===== src/rtl/gf_clmul_serial_if.sv =====
// Handshake and data bundle for the bit-serial carry-less multiplier.
// Optional feature macro: GF_CLMUL_OPERAND_CHECK_EN (adds err_out).
interface gf_clmul_serial_if #(
   parameter int DATA_WIDTH = 10
);
   localparam int GW = $clog2(DATA_WIDTH) + 1;

   logic                      in_valid;
   logic                      in_ready;
   logic [GW-1:0]             polyn_grade;
   logic [DATA_WIDTH-1:0]     a_in;
   logic [DATA_WIDTH-1:0]     b_in;
   logic                      out_valid;
   logic                      out_ready;
   logic [2*DATA_WIDTH-1:0]   prod_out;
   logic [GW-1:0]             grade_out;
   logic                      busy;
`ifdef GF_CLMUL_OPERAND_CHECK_EN
   logic                      err_out;
`endif

   // Producer of operands / consumer of products
   modport master (
      output in_valid, polyn_grade, a_in, b_in, out_ready,
      input  in_ready, out_valid, prod_out, grade_out, busy
`ifdef GF_CLMUL_OPERAND_CHECK_EN
      , input err_out
`endif
   );

   // The multiplier itself
   modport slave (
      input  in_valid, polyn_grade, a_in, b_in, out_ready,
      output in_ready, out_valid, prod_out, grade_out, busy
`ifdef GF_CLMUL_OPERAND_CHECK_EN
      , output err_out
`endif
   );
endinterface


===== src/rtl/gf_clmul_serial.sv =====
// Bit-serial carry-less (GF(2)[x]) multiplier, MSB-first, one operand bit per
// cycle. Emits the unreduced product together with the captured field degree
// so the reduction stage can consume it directly.
// Optional feature macro: GF_CLMUL_OPERAND_CHECK_EN (registered operand check
// flag err_out, held with the product).
module gf_clmul_serial #(
   parameter int DATA_WIDTH = 10
) (
   input  logic              clk,
   input  logic              rst_n,
   gf_clmul_serial_if.slave  bus
);
   localparam int GW = $clog2(DATA_WIDTH) + 1;
   localparam int PW = 2 * DATA_WIDTH;

   typedef enum logic [1:0] {IDLE, RUN, DONE} state_t;

   state_t                  state;
   logic [DATA_WIDTH-1:0]   a_reg;
   logic [DATA_WIDTH-1:0]   b_reg;
   logic [PW-1:0]           acc;
   logic [GW-1:0]           count;
   logic [GW-1:0]           grade_reg;
   logic                    out_valid_r;
   logic                    busy_r;
   logic [DATA_WIDTH-1:0]   cap_mask;
   logic                    cap_grade_ok;
`ifdef GF_CLMUL_OPERAND_CHECK_EN
   logic                    err_r;
   logic                    cap_err;
`endif

   // Bits [g-1:0] set; saturates to all ones for g >= DATA_WIDTH.
   function automatic logic [DATA_WIDTH-1:0] grade_mask(input logic [GW-1:0] g);
      logic [DATA_WIDTH-1:0] m;
      m = '0;
      for (int i = 0; i < DATA_WIDTH; i++) begin
         if (GW'(i) < g) m[i] = 1'b1;
      end
      return m;
   endfunction

   // Degrees below 2 or above DATA_WIDTH have no meaningful product.
   function automatic logic grade_valid(input logic [GW-1:0] g);
      return (g >= GW'(2)) && (g <= GW'(DATA_WIDTH));
   endfunction

   // One MSB-first shift-and-XOR step using operand bit B[cnt-1].
   function automatic logic [PW-1:0] clmul_step(
      input logic [PW-1:0]         acc_in,
      input logic [DATA_WIDTH-1:0] a,
      input logic [DATA_WIDTH-1:0] b,
      input logic [GW-1:0]         cnt
   );
      logic [DATA_WIDTH-1:0] b_sh;
      logic [PW-1:0]         nxt;
      b_sh = b >> (cnt - 1'b1);
      nxt  = acc_in << 1;
      if (b_sh[0]) nxt = nxt ^ {{DATA_WIDTH{1'b0}}, a};
      return nxt;
   endfunction

   // Capture-side decode of the incoming degree
   assign cap_mask     = grade_mask(bus.polyn_grade);
   assign cap_grade_ok = grade_valid(bus.polyn_grade);
`ifdef GF_CLMUL_OPERAND_CHECK_EN
   assign cap_err = (|(bus.a_in & ~cap_mask)) | (|(bus.b_in & ~cap_mask)) | ~cap_grade_ok;
`endif

   // Control FSM plus operand/accumulator registers; degenerate degrees enter
   // RUN with count 0 so they fall straight through to DONE with acc = 0.
   always_ff @(posedge clk or negedge rst_n) begin
      if (!rst_n) begin
         state       <= IDLE;
         a_reg       <= '0;
         b_reg       <= '0;
         acc         <= '0;
         count       <= '0;
         grade_reg   <= '0;
         out_valid_r <= 1'b0;
         busy_r      <= 1'b0;
`ifdef GF_CLMUL_OPERAND_CHECK_EN
         err_r       <= 1'b0;
`endif
      end else begin
         case (state)
            IDLE: begin
               if (bus.in_valid) begin
                  a_reg     <= bus.a_in & cap_mask;
                  b_reg     <= bus.b_in & cap_mask;
                  grade_reg <= bus.polyn_grade;
                  acc       <= '0;
                  count     <= cap_grade_ok ? bus.polyn_grade : '0;
                  busy_r    <= 1'b1;
                  state     <= RUN;
`ifdef GF_CLMUL_OPERAND_CHECK_EN
                  err_r     <= cap_err;
`endif
               end
            end
            RUN: begin
               if (count == '0) begin
                  state       <= DONE;
                  out_valid_r <= 1'b1;
               end else begin
                  acc   <= clmul_step(acc, a_reg, b_reg, count);
                  count <= count - 1'b1;
                  if (count == GW'(1)) begin
                     state       <= DONE;
                     out_valid_r <= 1'b1;
                  end
               end
            end
            DONE: begin
               if (bus.out_ready) begin
                  state       <= IDLE;
                  out_valid_r <= 1'b0;
                  busy_r      <= 1'b0;
`ifdef GF_CLMUL_OPERAND_CHECK_EN
                  err_r       <= 1'b0;
`endif
               end
            end
            default: begin
               state       <= IDLE;
               out_valid_r <= 1'b0;
               busy_r      <= 1'b0;
            end
         endcase
      end
   end

   // Output drive: ready straight from state, everything else from registers
   assign bus.in_ready  = (state == IDLE);
   assign bus.out_valid = out_valid_r;
   assign bus.busy      = busy_r;
   assign bus.prod_out  = acc;
   assign bus.grade_out = grade_reg;
`ifdef GF_CLMUL_OPERAND_CHECK_EN
   assign bus.err_out   = err_r;
`endif

endmodule

===== src/flat_wrapper.sv =====
// flat-port wrapper written by rule: the top's interface ports become plain ports
module gf_clmul_serial_flat 
#(
   parameter int DATA_WIDTH = 10
)
  (clk, rst_n, bus_in_valid, bus_polyn_grade, bus_a_in, bus_b_in, bus_out_ready, bus_in_ready, bus_out_valid, bus_prod_out, bus_grade_out, bus_busy);
  gf_clmul_serial_if #(.DATA_WIDTH(DATA_WIDTH)) bus_i ();
  input  logic clk;
  input  logic rst_n;
  input wire logic [$bits(bus_i.in_valid)-1:0] bus_in_valid;
  input wire logic [$bits(bus_i.polyn_grade)-1:0] bus_polyn_grade;
  input wire logic [$bits(bus_i.a_in)-1:0] bus_a_in;
  input wire logic [$bits(bus_i.b_in)-1:0] bus_b_in;
  input wire logic [$bits(bus_i.out_ready)-1:0] bus_out_ready;
  output wire logic [$bits(bus_i.in_ready)-1:0] bus_in_ready;
  output wire logic [$bits(bus_i.out_valid)-1:0] bus_out_valid;
  output wire logic [$bits(bus_i.prod_out)-1:0] bus_prod_out;
  output wire logic [$bits(bus_i.grade_out)-1:0] bus_grade_out;
  output wire logic [$bits(bus_i.busy)-1:0] bus_busy;
  assign bus_i.in_valid = bus_in_valid;
  assign bus_i.polyn_grade = bus_polyn_grade;
  assign bus_i.a_in = bus_a_in;
  assign bus_i.b_in = bus_b_in;
  assign bus_i.out_ready = bus_out_ready;
  assign bus_in_ready = bus_i.in_ready;
  assign bus_out_valid = bus_i.out_valid;
  assign bus_prod_out = bus_i.prod_out;
  assign bus_grade_out = bus_i.grade_out;
  assign bus_busy = bus_i.busy;
  gf_clmul_serial #(.DATA_WIDTH(DATA_WIDTH)) u_core (.clk(clk), .rst_n(rst_n), .bus(bus_i));
endmodule

===== config.mk =====
export PLATFORM = ihp-sg13g2
export DESIGN_NAME = gf_clmul_serial_flat
export DESIGN_NICKNAME = d
export VERILOG_FILES = /design/src/rtl/gf_clmul_serial_if.sv /design/src/rtl/gf_clmul_serial.sv /design/src/flat_wrapper.sv
export SDC_FILE = /design/constraint.sdc
export NUM_CORES = 1
export LEC_CHECK = 0
export ABC_AREA = 1
export BUFFER_PORTS_ARGS = -buffer_cell sg13g2_buf_2
export CAP_MARGIN = 20
export CORE_ASPECT_RATIO = 0.6
export CORE_MARGIN = 22
export CORE_UTILIZATION = 59
export DETAILED_ROUTE_END_ITERATION = 16
export HOLD_SLACK_MARGIN = 0.02
export PLACE_DENSITY_LB_ADDON = 0.15
export REMOVE_ABC_BUFFERS = 1
export SETUP_SLACK_MARGIN = 0.2
export SYNTH_ARGS = -nofsm -noshare
export SYNTH_HDL_FRONTEND = slang
export SYNTH_SLANG_ARGS = --single-unit

===== constraint.sdc =====
create_clock -name clk -period 2.2 [get_ports clk]
set_input_delay 0.22 -clock clk [delete_from_list [all_inputs] [get_ports clk]]
set_output_delay 0.22 -clock clk [all_outputs]
set_load 0.01 [all_outputs]

[Yosys cells after proc, flatten, opt, wreduce, memory -nomap -nowiden]
Cells that the tools add are included.
Operators by class
  $add $sub $neg: 1
  order comparisons: 12
  equal/unequal tests: 7
  shifts and indexed selects: 1
  multiplexer cells: 29
  bitwise logic cells: 5
  reductions and logical operators: 9
Operators with widths (number)
  20-bit two-way mux: 3
  20-bit one-hot mux with 2 select lines: 1
  10-bit bitwise AND: 2
  3-bit by 5-bit < comparator with 1-bit output (first input constant): 4
  20-bit by 10-bit XOR with 20-bit output: 1
  5-bit two-way mux: 3
  1-bit two-way mux: 14
  3-bit AND reduction: 4
  1-bit by 5-bit < comparator with 1-bit output (first input constant): 2
  2-bit by 5-bit < comparator with 1-bit output (first input constant): 2
  4-bit by 5-bit < comparator with 1-bit output (first input constant): 2
  5-bit one-hot mux with 2 select lines: 1
  10-bit by 5-bit >> shifter with 1-bit output: 1
  2-bit two-way mux: 4
  2-bit != test (second input constant): 3
  1-bit one-hot mux with 3 select lines: 2
  2-bit one-hot mux with 3 select lines: 1
  5-bit by 1-bit equality test with 1-bit output (second input constant): 1
  5-bit by 2-bit greater-or-equal comparator with 1-bit output (second input constant): 1
  5-bit by 4-bit <= comparator with 1-bit output (second input constant): 1
  5-bit logical NOT: 1
  5-bit by 1-bit subtractor with 5-bit output (second input constant): 1
  3-bit by 1-bit != test with 1-bit output (second input constant): 1
  2-bit by 1-bit equality test with 1-bit output (second input constant): 1
  6 further kinds: 7
Word-level totals
  register bits after elaboration: 54
  input bits: 29
  word-level logic and storage cells: 72

[Longest topological paths before layout]
Gate-level depths: netlist of run 1.
  depth after elaboration: 5
  mapped depth: 12
  gate-level depth less buffers: 12

[Least setup slack after synthesis of run 1]
OpenSTA, ideal clock, no wires.
  path type: reg-to-reg
  start point: register u_core.count[0]
  end point: register u_core.acc[6], in the netlist u_core.bus.prod_out[6]
  arrival time: 0.986 ns
  required time: 2.080 ns
  slack: 1.093 ns
  stages on the path, launching flop included: 13
  clock period less this slack: 1.107 ns
  cell sequence: dfrbpq_1 > inv_1 > nor2_1 > nand2_1 > nand2_1 > nor2_1 > nand2_1 > nand3_1 > nand2_2 > buf_8 > nand4_1 > nand3_1 > nand2_1
On the way
  word-level cells in the longest chain between the ends: 5
RTL lines
  start: declaration: RTL line gf_clmul_serial.sv:22  | logic [GW-1:0] count;
  start signal: assignment: RTL line gf_clmul_serial.sv:93  | count <= cap_grade_ok ? bus.polyn_grade : '0;
  start signal: assignment: RTL line gf_clmul_serial.sv:107  | count <= count - 1'b1;
  5-bit by 1-bit subtractor with 5-bit output: RTL line gf_clmul_serial.sv:57  | b_sh = b >> (cnt - 1'b1);
  10-bit by 5-bit >> shifter with 1-bit output: RTL line gf_clmul_serial.sv:57
  20-bit two-way mux: RTL line gf_clmul_serial.sv:59  | if (b_sh[0]) nxt = nxt ^ {{DATA_WIDTH{1'b0}}, a};
  20-bit two-way mux: RTL line gf_clmul_serial.sv:102  | if (count == '0) begin
  20-bit one-hot mux with 2 select lines: RTL line gf_clmul_serial.sv:86  | case (state)
  end signal: assignment: RTL line gf_clmul_serial.sv:106  | acc <= clmul_step(acc, a_reg, b_reg, count);
  end: declaration: RTL line gf_clmul_serial.sv:21  | logic [PW-1:0] acc;
Parallel ways exist; a longest one is shown, timed or not. The select of a mux whose other input is x is not followed.
A chain may end at the register's enable or synchronous reset.

[Worst setup path in the final report of run 1]
  start point: register u_core.count[1]
  end point: register u_core.acc[4], in the netlist u_core.bus.prod_out[4]
Same word-level chain as after synthesis.

==> results of run 1 <==
## synth_stat cells
master	n
inv_1	44
nor2_2	4
dfrbpq_1	54
buf_1	5
o21ai_1	39
nor3_1	5
a22oi_1	2
buf_8	1
a21oi_1	8
nor2b_1	1
a21o_1	2
nand2_1	50
nand2_2	1
buf_2	5
nor2_1	14
nand2b_1	9
a21oi_2	1
mux2_1	1
nand4_1	11
nand3b_1	2
and2_1	1
nand3_1	46
xnor2_1	3
inv_2	1
## metrics by stage
stage / power, W / hold WS (ns) / instances
floorplan: 0.00282 / 0.275 / 299
global placement: 0.00330 / 0.281 / 379
detailed placement: 0.00335 / 0.282 / 379
CTS: 0.00370 / 0.141 / 390
global route: 0.00391 / 0.125 / 390
finish: 0.00369 / 0.145 / 390
## metal layers
metal   share of wire (%)  track usage (%)  vias to the layer above  wire length, um
Metal1                  -                -                     1224                -
Metal4                2.3                0                        0              223
Metal5                  0                0                        -                0
Metal3                 50             13.0                       46             4820
Metal2                 48             17.8                     1044             4680
## cell usage in the layout, fill, tap and decap left out, drive strengths merged
master / instances
buf: 89
dfrbpq: 54
nand2: 51
inv: 47
nand3: 46
o21ai: 39
nor2: 18
nand4: 11
nand2b: 9
a21oi: 9
nor3: 5
xnor2: 3
nand3b: 2
a22oi: 2
a21o: 2
and2: 1
mux2: 1
nor2b: 1
## cells by family (layout without fill, tap and decap cells)
group / after synthesis / after routing / synth area share, %
AND/OR/NAND/NOR: 144 / 144 / 25.7
buffers and inverters: 56 / 136 / 7.37
flip-flops: 54 / 54 / 55.4
AO/OA/AOI/OAI: 52 / 52 / 10.2
XOR/XNOR: 3 / 3 / 0.912
multiplexers: 1 / 1 / 0.380
## layout make-up
class / instances / area, um2 / area share (%)
sequential: 54 / 2650 / 48.2
multi-input combinational: 200 / 1780 / 32.3
timing repair buffer: 80 / 684 / 12.5
inverter: 45 / 247 / 4.49
clock buffer: 9 / 131 / 2.38
clock inverter: 2 / 10.9 / 0.198
## power by group
part | switching, W | internal (W)
clock | 0.000209 | 0.000154
combinational | 0.000776 | 0.000454
sequential | 0.000184 | 0.00192
total | 0.00117 | 0.00253
## worst paths after layout
kind	endpoint	slack [ns]	startpoint	cells after the start
worst max-delay path	u_core.bus.prod_out[4]	0.59	u_core.count[1]	14
worst min-delay path	u_core.b_reg[8]	0.15	bus_b_in[8]	3
worst max register to register	u_core.bus.prod_out[4]	0.59	u_core.count[1]	14
worst min register to register	u_core.bus.out_valid	0.29	u_core.bus.out_valid	2
max in group asynchronous	u_core.state[0]	1.50	rst_n	3
min in group asynchronous	u_core.bus.prod_out[1]	0.18	rst_n	1
## critical path, stage by stage (launching register included)
cell and delay (ns):
dfrbpq_1 0.24, inv_1 0.12, nor2_1 0.13, nand2_1 0.07
nand2_1 0.04, nor2_1 0.03, nand2_1 0.04, nand3_1 0.10
nand2_2 0.08, buf_1 0.16, buf_1 0.18, nand3_1 0.11
nand2b_1 0.06, nand3_1 0.08, nand2_1 0.04
==> run_results.csv, run 1 <==
group,metric,value,unit
die,die-area,0.0182,mm2
cells_and_area,syn_to_final_growth,15.1,%
synth,synth_top_cell_by_area,"dfrbpq_1",
synth,synth_top_area_share,55.4,%
clock_tree,clock-root-buffer,"buf_4",
synth,ys_top_cells_by_area,"dfrbpq_1 55%, nand3_1 8.7%, nand2_1 7.6%, o21ai_1 7.4%, inv_1 5.0%",
grt,grt_pass1_wl,15200,um
grt,track_usage,7.54,%
pwr,p_leak,174,nW
placement,place_hpwl,7840,um
sta,worst_pin_slew,0.237,ns
clock_tree,hold_buffers,0,
synth,ys_seq_area_share,55.4,%
route,vias_per_cell,5.93,
die,ios,57,
synth,yosysUniqueCellTypes,24,
sta,skew,0.00723,ns
sta,finalHoldViolCount,0,
die,core,0.00787,mm2
route,antenna_left,0,
route,firstDrtPassIters,5,
setup_path,cp.required,2.33,ns
synth,ys_warn_count,1,
die,fp.dieH,114,um
sta,finalCritPeriodShare,73.0,%
grt,antenna_found_initial,0,
clock_tree,tritoncts,"done",
setup_path,crit_fanout,8,
setup_path,crit_arrival,1.73,ns
route,drc,0,
synth,syn_inst,310,
clock_tree,cts.clk_slew.worst_paths,0.05,ns
placement,place_ws,0.653,ns
clock_tree,clk_path_buf_depth,2,
grt,grt_max_degree,9,
sta,drv_fanout,0,
setup_path,setup.worst_path.end_class,"flip-flop",
cells_and_area,final_nets,419,
setup_path,cp-start-kind,"flip-flop",
synth,synthesis.area,0.00477,mm2
die,die_w,160,um
sta,max-slew-margin-rel,90.5,%
hold_path,hp-class,"input port to flip-flop",
job,maxCapViolCount,0,
die,fp-row-count,18,
cells_and_area,nFillCells,394,
clock_tree,clk_latency,0.24,ns
sta,setup_violations,0,
clock_tree,cts_made_buffers,9,
sta,layout_min_cycle_time,1.61,ns
clock_tree,cts_setup_buffers,0,
sta,worst_slack,0.593,ns
clock_tree,cts_num_sinks,54,
route,routed_wl,9720,um
clock_tree,htreeDepth,3,
sta,rsz0062_at_grt,"no",
cells_and_area,drive_above_1_share,18.7,%
cells_and_area,largest_reg_flops,20,
die,tap_cells,0,
grt,grt_pass1_vias,2394,
sta,finalSetupTns,0,ns
synth,yosys_register_bits,54,
pwr,peakVddDrop,9.14,mV
sta,max_freq,622,MHz
cells_and_area,fin_util,69.8,%
placement,globalplace.congestion,0.538,
die,initial_core_util,60.7,%
synth,syn_avg_cell_area,15.4,um2
pwr,power_density,672,mW/mm2
status,outcome,"finished, final reports clean",
setup_path,critPathKind,"flip-flop to flip-flop",
clock_tree,ctsResizeCount,0,
sta,slew_violations,0,
route,drt_iter0_markers,132,
cells_and_area,diodes,0,
placement,port_buffers,56,
route,wl_per_cell,24.9,um
route,vias,2314,
grt,gr-total-overflow,0,
placement,place_area,0.00535,mm2
cells_and_area,final_area,0.00549,mm2
Power figures use the tool's default switching activity.
==> run 2: changes to the inputs <==
--- a/config.mk
+++ b/config.mk
@@ -10,7 +10,7 @@
 export CAP_MARGIN = 20
 export CORE_ASPECT_RATIO = 0.6
 export CORE_MARGIN = 22
-export CORE_UTILIZATION = 59
+export CORE_UTILIZATION = 50
 export DETAILED_ROUTE_END_ITERATION = 16
 export HOLD_SLACK_MARGIN = 0.02
 export PLACE_DENSITY_LB_ADDON = 0.15
==> constraint.sdc (replaced) <==
create_clock -name clk -period 1.35 [get_ports clk]
set_input_delay 0.135 -clock clk [delete_from_list [all_inputs] [get_ports clk]]
set_output_delay 0.135 -clock clk [all_outputs]
set_load 0.01 [all_outputs]
==> run 2 against run 1 <==
First-iteration DRC count increased by 9.1%. Register-to-register slack got worse by 0.49 ns. Combinational power increased by 100%. Hold slack lost 0.085 ns. Flip-flop and latch count stayed put. Non-clock buffer count is 25 higher. Critical path type unchanged. Critical endpoint is now u_core.bus.prod_out[7]. Critical path depth fell by 3.
==> run_results.csv, run 2 (synthesized netlist as in run 1, its figures left out) <==
group,metric,value,unit
status,outcome,"finished, final reports clean",
sta,max_freq,803,MHz
grt,grt_pass1_wl,16000,um
cells_and_area,largest_reg_flops,20,
pwr,power,0.00649,W
sta,layout_min_cycle_time,1.24,ns
clock_tree,hold_buffers,0,
clock_tree,cts.clk_slew.worst_paths,0.05,ns
placement,globalplace.congestion,0.524,
pwr,peakVddDrop,12.7,mV
route,firstDrtPassIters,4,
setup_path,crit_fanout,5,
sta,max-slew-margin-rel,91.3,%
setup_path,slowest_stage,"dfrbpq_2",
cells_and_area,fin_util,64.5,%
hold_path,hp-class,"input port to flip-flop",
cells_and_area,drive_above_1_share,25.3,%
setup_path,cp-start-kind,"flip-flop",
sta,finalCritPeriodShare,92.2,%
die,tap_cells,0,
cells_and_area,diodes,0,
pwr,power_density,1110,mW/mm2
cells_and_area,final_area,0.00582,mm2
clock_tree,cts_num_sinks,54,
placement,port_buffers,56,
placement,place_hpwl,7910,um
die,die_w,170,um
route,drc,0,
clock_tree,cts_made_buffers,9,
setup_path,path_cells,"nor2_2, xnor2_1, buf_1, nand2_1, nand3_1, nand2_2, buf_2, nand3_1, nand2b_1, nand3_1, nand2_1",
job,maxCapViolCount,0,
setup_path,cp_common_cell,"nand3_1",
hold_path,min_from,"bus_b_in[0]",
clock_tree,htreeDepth,3,
cells_and_area,final_nets,444,
route,routed_wl,10100,um
grt,gr-total-overflow,0,
grt,grt_max_degree,9,
sta,setup_violations,0,
route,vias,2359,
sta,rsz0062_at_grt,"yes",
sta,finalHoldViolCount,0,
clock_tree,tritoncts,"done",
setup_path,cp_slowest_stage_delay,0.21,ns
setup_path,path_delay_family,"simple AND/OR/NAND/NOR gates",
setup_path,cp.required,1.48,ns
setup_path,reg2reg_from,"u_core.count[1]",
die,fp.dieH,120,um
grt,track_usage,7.03,%
sta,skew,0.00495,ns
clock_tree,clk_latency,0.24,ns
setup_path,crit_start,"u_core.count[1]",
die,die-area,0.0204,mm2
route,drt_iter0_markers,144,
clock_tree,clk_path_buf_depth,2,
grt,grt_pass1_vias,2562,
grt,antenna_found_initial,0,
sta,drv_fanout,0,
route,antenna_left,0,
setup_path,r2r_slack,0.11,ns
cells_and_area,syn_to_final_growth,22.0,%
route,wl_per_cell,24.4,um
route,vias_per_cell,5.68,
sta,worst_pin_slew,0.217,ns
sta,slew_violations,0,
clock_tree,clock-root-buffer,"buf_4",
setup_path,crit_arrival,1.37,ns
die,ios,57,
die,core,0.00903,mm2
die,fp-row-count,19,
pwr,p_leak,233,nW
cells_and_area,final_cell_mix,"69 x buf_2, 52 x dfrbpq_1, 46 x nand3_1, 44 x inv_1, 42 x nand2_1",
placement,place_area,0.00545,mm2
die,initial_core_util,52.9,%
setup_path,setup.worst_path.end_class,"flip-flop",
setup_path,critPathKind,"flip-flop to flip-flop",
setup_path,critical_path_buf_inv_count,2,
cells_and_area,final_common_cell,"buf_2",
run 2: changes by cell type in the layout (fill, tap and decap cells not counted), sizes merged:
cell  previous run  this run
buf             89       114
run 2: layer usage:
layer	GRT usage [%]	routed length [um]	share of wire [%]
Metal3	12.3	4920	49
Metal4	0.0907	174	1.7
Metal5	0	0	0
Metal2	16.2	5020	50
run 2: final cells by class:
| class | count | area [um2] |
|---|---|---|
| clock buffer | 9 | 131 |
| timing repair buffer | 105 | 960 |
| clock inverter | 2 | 10.9 |
| fill | 465 | 3210 |
| multi-input combinational | 200 | 1820 |
| sequential | 54 | 2650 |
| inverter | 45 | 258 |
run 2: metrics by stage:
step | setup WS [ns] | hold slack, ns | std cells | TNS, ns
after floorplan | -0.425 | 0.232 | 299 | -8.47
after global placement | 0.0788 | 0.277 | 388 | 0
after detailed placement | -0.00218 | 0.283 | 388 | -0.00218
after CTS | 0.125 | 0.0474 | 407 | 0
after global routing | -0.0102 | 0.0330 | 415 | -0.0133
final | 0.105 | 0.0601 | 415 | 0
run 2: final timing paths:
| path | end | depth (start not counted) |
|---|---|---|
| max reg2reg | u_core.bus.prod_out[7] | 11 |
| min in group asynchronous | u_core.bus.prod_out[10] | 1 |
| min reg2reg | u_core.bus.prod_out[19] | 2 |
| min | u_core.b_reg[0] | 3 |
| max | u_core.bus.prod_out[7] | 11 |
| max in group asynchronous | u_core.bus.prod_out[16] | 3 |
run 2: repair_timing:
action	in CTS	in global routing
gates cloned	0	0
resized for setup	11	20
endpoints found under the setup margin	27	37
setup buffers	8	8
pin swaps	6	11
run 2: worst min-delay path, delay by kind of cell:
family | cells | cell delay (ns)
buffers and inverters | 1 | 0.06
AND/OR/NAND/NOR | 1 | 0.04
AO/OA/AOI/OAI | 1 | 0.04
run 2: power breakdown:
part,switching (W),internal (W)
combinational,0.00139,0.00108
sequential,0.000309,0.00313
clock,0.000331,0.000250
total,0.00203,0.00446
==> run 3: changes to the inputs <==
==> constraint.sdc (replaced) <==
create_clock -name clk -period 1.35 [get_ports clk]
set_input_delay 0.0675 -clock clk [delete_from_list [all_inputs] [get_ports clk]]
set_output_delay 0.0675 -clock clk [all_outputs]
set_load 0.01 [all_outputs]
==> run 3 against run 2 <==
Clock-buffer cell count is the same. Hold slack lost 0.0090 ns. Critical path depth is the same. Final cell count is 3.1% higher. Sequential share of layout area fell by 2.0 points. Register-to-register slack barely moved. Clock skew fell by 0.0018 ns. Combinational power about the same. Sequential power about the same. Maximum frequency down 0.15%. Core utilization rose by 3.0 points. First-iteration DRC count decreased by 17%. Critical endpoint is now u_core.bus.prod_out[4]. Highest routed layer unchanged.
==> run_results.csv, run 3 (synthesized netlist as in run 1, its figures left out) <==
group,metric,value,unit
status,outcome,"finished, final reports clean",
setup_path,cp_slowest_stage_delay,0.22,ns
sta,drv_fanout,0,
die,fp-row-count,19,
placement,place_area,0.00541,mm2
route,wl_per_cell,24.2,um
sta,slew_violations,0,
clock_tree,tritoncts,"done",
pwr,p_leak,223,nW
cells_and_area,fin_util,67.5,%
grt,gr-total-overflow,0,
grt,grt_pass1_vias,2631,
setup_path,path_cells,"nor2_2, xnor2_1, buf_1, nand2_1, nand3_1, nand2_2, buf_8, nand3_1, nand2b_1, nand3_1, nand2_1",
pwr,power_switching,0.00205,W
clock_tree,clock-root-buffer,"buf_4",
placement,place_ws,0.0129,ns
clock_tree,cts.clk_slew.worst_paths,0.05,ns
setup_path,cp_common_cell,"nand3_1",
pwr,seqPwrFrac,52.8,%
setup_path,worstRegToRegCells,11,
setup_path,path_delay_family,"simple AND/OR/NAND/NOR gates",
clock_tree,htreeDepth,3,
setup_path,critical_path_buf_inv_count,2,
hold_path,hold_path_depth,3,
route,routed_wl,10400,um
die,fp.dieH,120,um
sta,skew,0.00317,ns
route,wl_metal4,189,um
clock_tree,clk_path_buf_depth,2,
die,die-area,0.0204,mm2
grt,grt_pass1_wl,16300,um
route,vias_per_cell,5.75,
cells_and_area,multi_input_area,0.00183,mm2
pwr,p_int,0.00446,W
route,drt_iter0_markers,119,
grt,track_usage,7.04,%
route,firstDrtPassIters,4,
grt,antenna_found_initial,0,
setup_path,r2r_slack,0.10,ns
setup_path,cp.required,1.47,ns
sta,max_freq,802,MHz
pwr,pwr-share-clk,8.9,%
hold_path,hold_path_end,"u_core.state[1]",
setup_path,reg2reg_from,"u_core.count[1]",
die,ios,57,
setup_path,slowest_stage,"dfrbpq_2",
sta,finalHoldViolCount,0,
route,vias,2462,
die,core,0.00903,mm2
route,wirelength_metal2,5290,um
die,tap_cells,0,
cells_and_area,drive_above_1_share,24.3,%
pwr,power_frac_comb,38.3,%
cells_and_area,syn_to_final_growth,27.7,%
clock_tree,clk_latency,0.23,ns
cells_and_area,diodes,0,
pwr,power_density,1070,mW/mm2
setup_path,setup.worst_path.end_class,"flip-flop",
die,die_w,170,um
cells_and_area,final_nets,457,
sta,worst_slack,0.103,ns
clock_tree,cts_num_sinks,54,
cells_and_area,largest_reg_flops,20,
sta,rsz0062_at_grt,"yes",
setup_path,r2r_end,"u_core.bus.prod_out[4]",
sta,setup_violations,0,
hold_path,hp-class,"input port to flip-flop",
sta,finalCritPeriodShare,92.3,%
cells_and_area,nFillCells,439,
setup_path,crit_arrival,1.36,ns
pwr,power,0.00651,W
pwr,peakVddDrop,28.0,mV
sta,layout_min_cycle_time,1.25,ns
grt,grt_max_degree,9,
cells_and_area,seqCellArea,0.00265,mm2
cells_and_area,final_area,0.00610,mm2
placement,port_buffers,56,
pwr,switching_share,31.5,%
sta,max-slew-margin-rel,90.5,%
placement,globalplace.congestion,0.525,
clock_tree,cts_made_buffers,9,
placement,place_hpwl,7860,um
job,maxCapViolCount,0,
setup_path,cp-start-kind,"flip-flop",
route,antenna_left,0,
route,drc,0,
route,wl_metal3,4880,um
die,initial_core_util,52.9,%
setup_path,critPathKind,"flip-flop to flip-flop",
hold_path,min_from,"bus_out_ready",
setup_path,crit_fanout,8,
sta,worst_pin_slew,0.237,ns
cells_and_area,final_common_cell,"buf_2",
cells_and_area,final_cell_mix,"66 x buf_2, 52 x dfrbpq_1, 46 x nand3_1, 44 x inv_1, 43 x nand2_1",
[run 3: cell types whose count changed in the layout (fill, tap and decap cells not counted), sizes merged]
cell         before  now
buf             114  107
dlygate4sd3       0   20
[run 3: power by group through the flow]
stage               registers, W  logic, W  clock network, W
floorplan                0.00343   0.00116                 0
global placement         0.00345   0.00200                 0
detailed placement       0.00346   0.00206                 0
CTS                      0.00343   0.00227          0.000592
global route             0.00349   0.00276          0.000638
finish                   0.00344   0.00249          0.000577
[run 3: worst reg2reg max path, stage by stage (launching register included)]
cell,delay (ns)
dfrbpq_2,0.22
nor2_2,0.11
xnor2_1,0.16
buf_1,0.11
nand2_1,0.06
nand3_1,0.06
nand2_2,0.10
buf_8,0.11
nand3_1,0.05
nand2b_1,0.07
nand3_1,0.04
nand2_1,0.06
[run 3: per-stage QoR]
step           instances  hold WS, ns  TNS (ns)
6_report             428       0.0511         0
3_3_place_gp         385        0.238         0
4_1_cts              423       0.0361         0
3_5_place_dp         385        0.241         0
5_1_grt              428       0.0228         0
2_1_floorplan        299        0.165     -8.47
[run 3: cell type report]
cell class	count	share of cell area, %
Sequential cell	54	43.5
Multi-Input combinational cell	200	30.1
Timing Repair Buffer	118	19.9
Inverter	45	4.23
Clock buffer	9	2.14
Clock inverter	2	0.179
[run 3: how the worst max path moves through the flow]
stage / slack, ns / startpoint / endpoint / cells after the start
2_1_floorplan: -0.42 / u_core.state[1] / u_core.count[0] / 7
3_3_place_gp: 0.07 / u_core.count[1] / u_core.bus.prod_out[2] / 13
3_5_place_dp: 0.01 / u_core.count[0] / u_core.bus.prod_out[8] / 9
4_1_cts: 0.14 / u_core.count[1] / u_core.bus.prod_out[2] / 11
5_1_grt: 0.003 / u_core.count[1] / u_core.bus.prod_out[4] / 9
6_report: 0.10 / u_core.count[1] / u_core.bus.prod_out[4] / 11
[run 3: repair_timing]
action / in CTS / in global routing
setup endpoints to repair: 25 / 37
hold buffers: 20 / 0
hold endpoints to repair: 20 / 0
setup buffers: 7 / 5
resized for setup: 12 / 20
pin swaps: 5 / 8
[run 3: per-layer routing]
metal / GRT usage [%] / part of all wire [%] / up-vias
Metal2: 17.0 / 51 / 1108
Metal4: 0 / 1.8 / 0
Metal3: 11.8 / 47 / 46
Metal5: 0 / 0 / -
Metal1: - / - / 1308
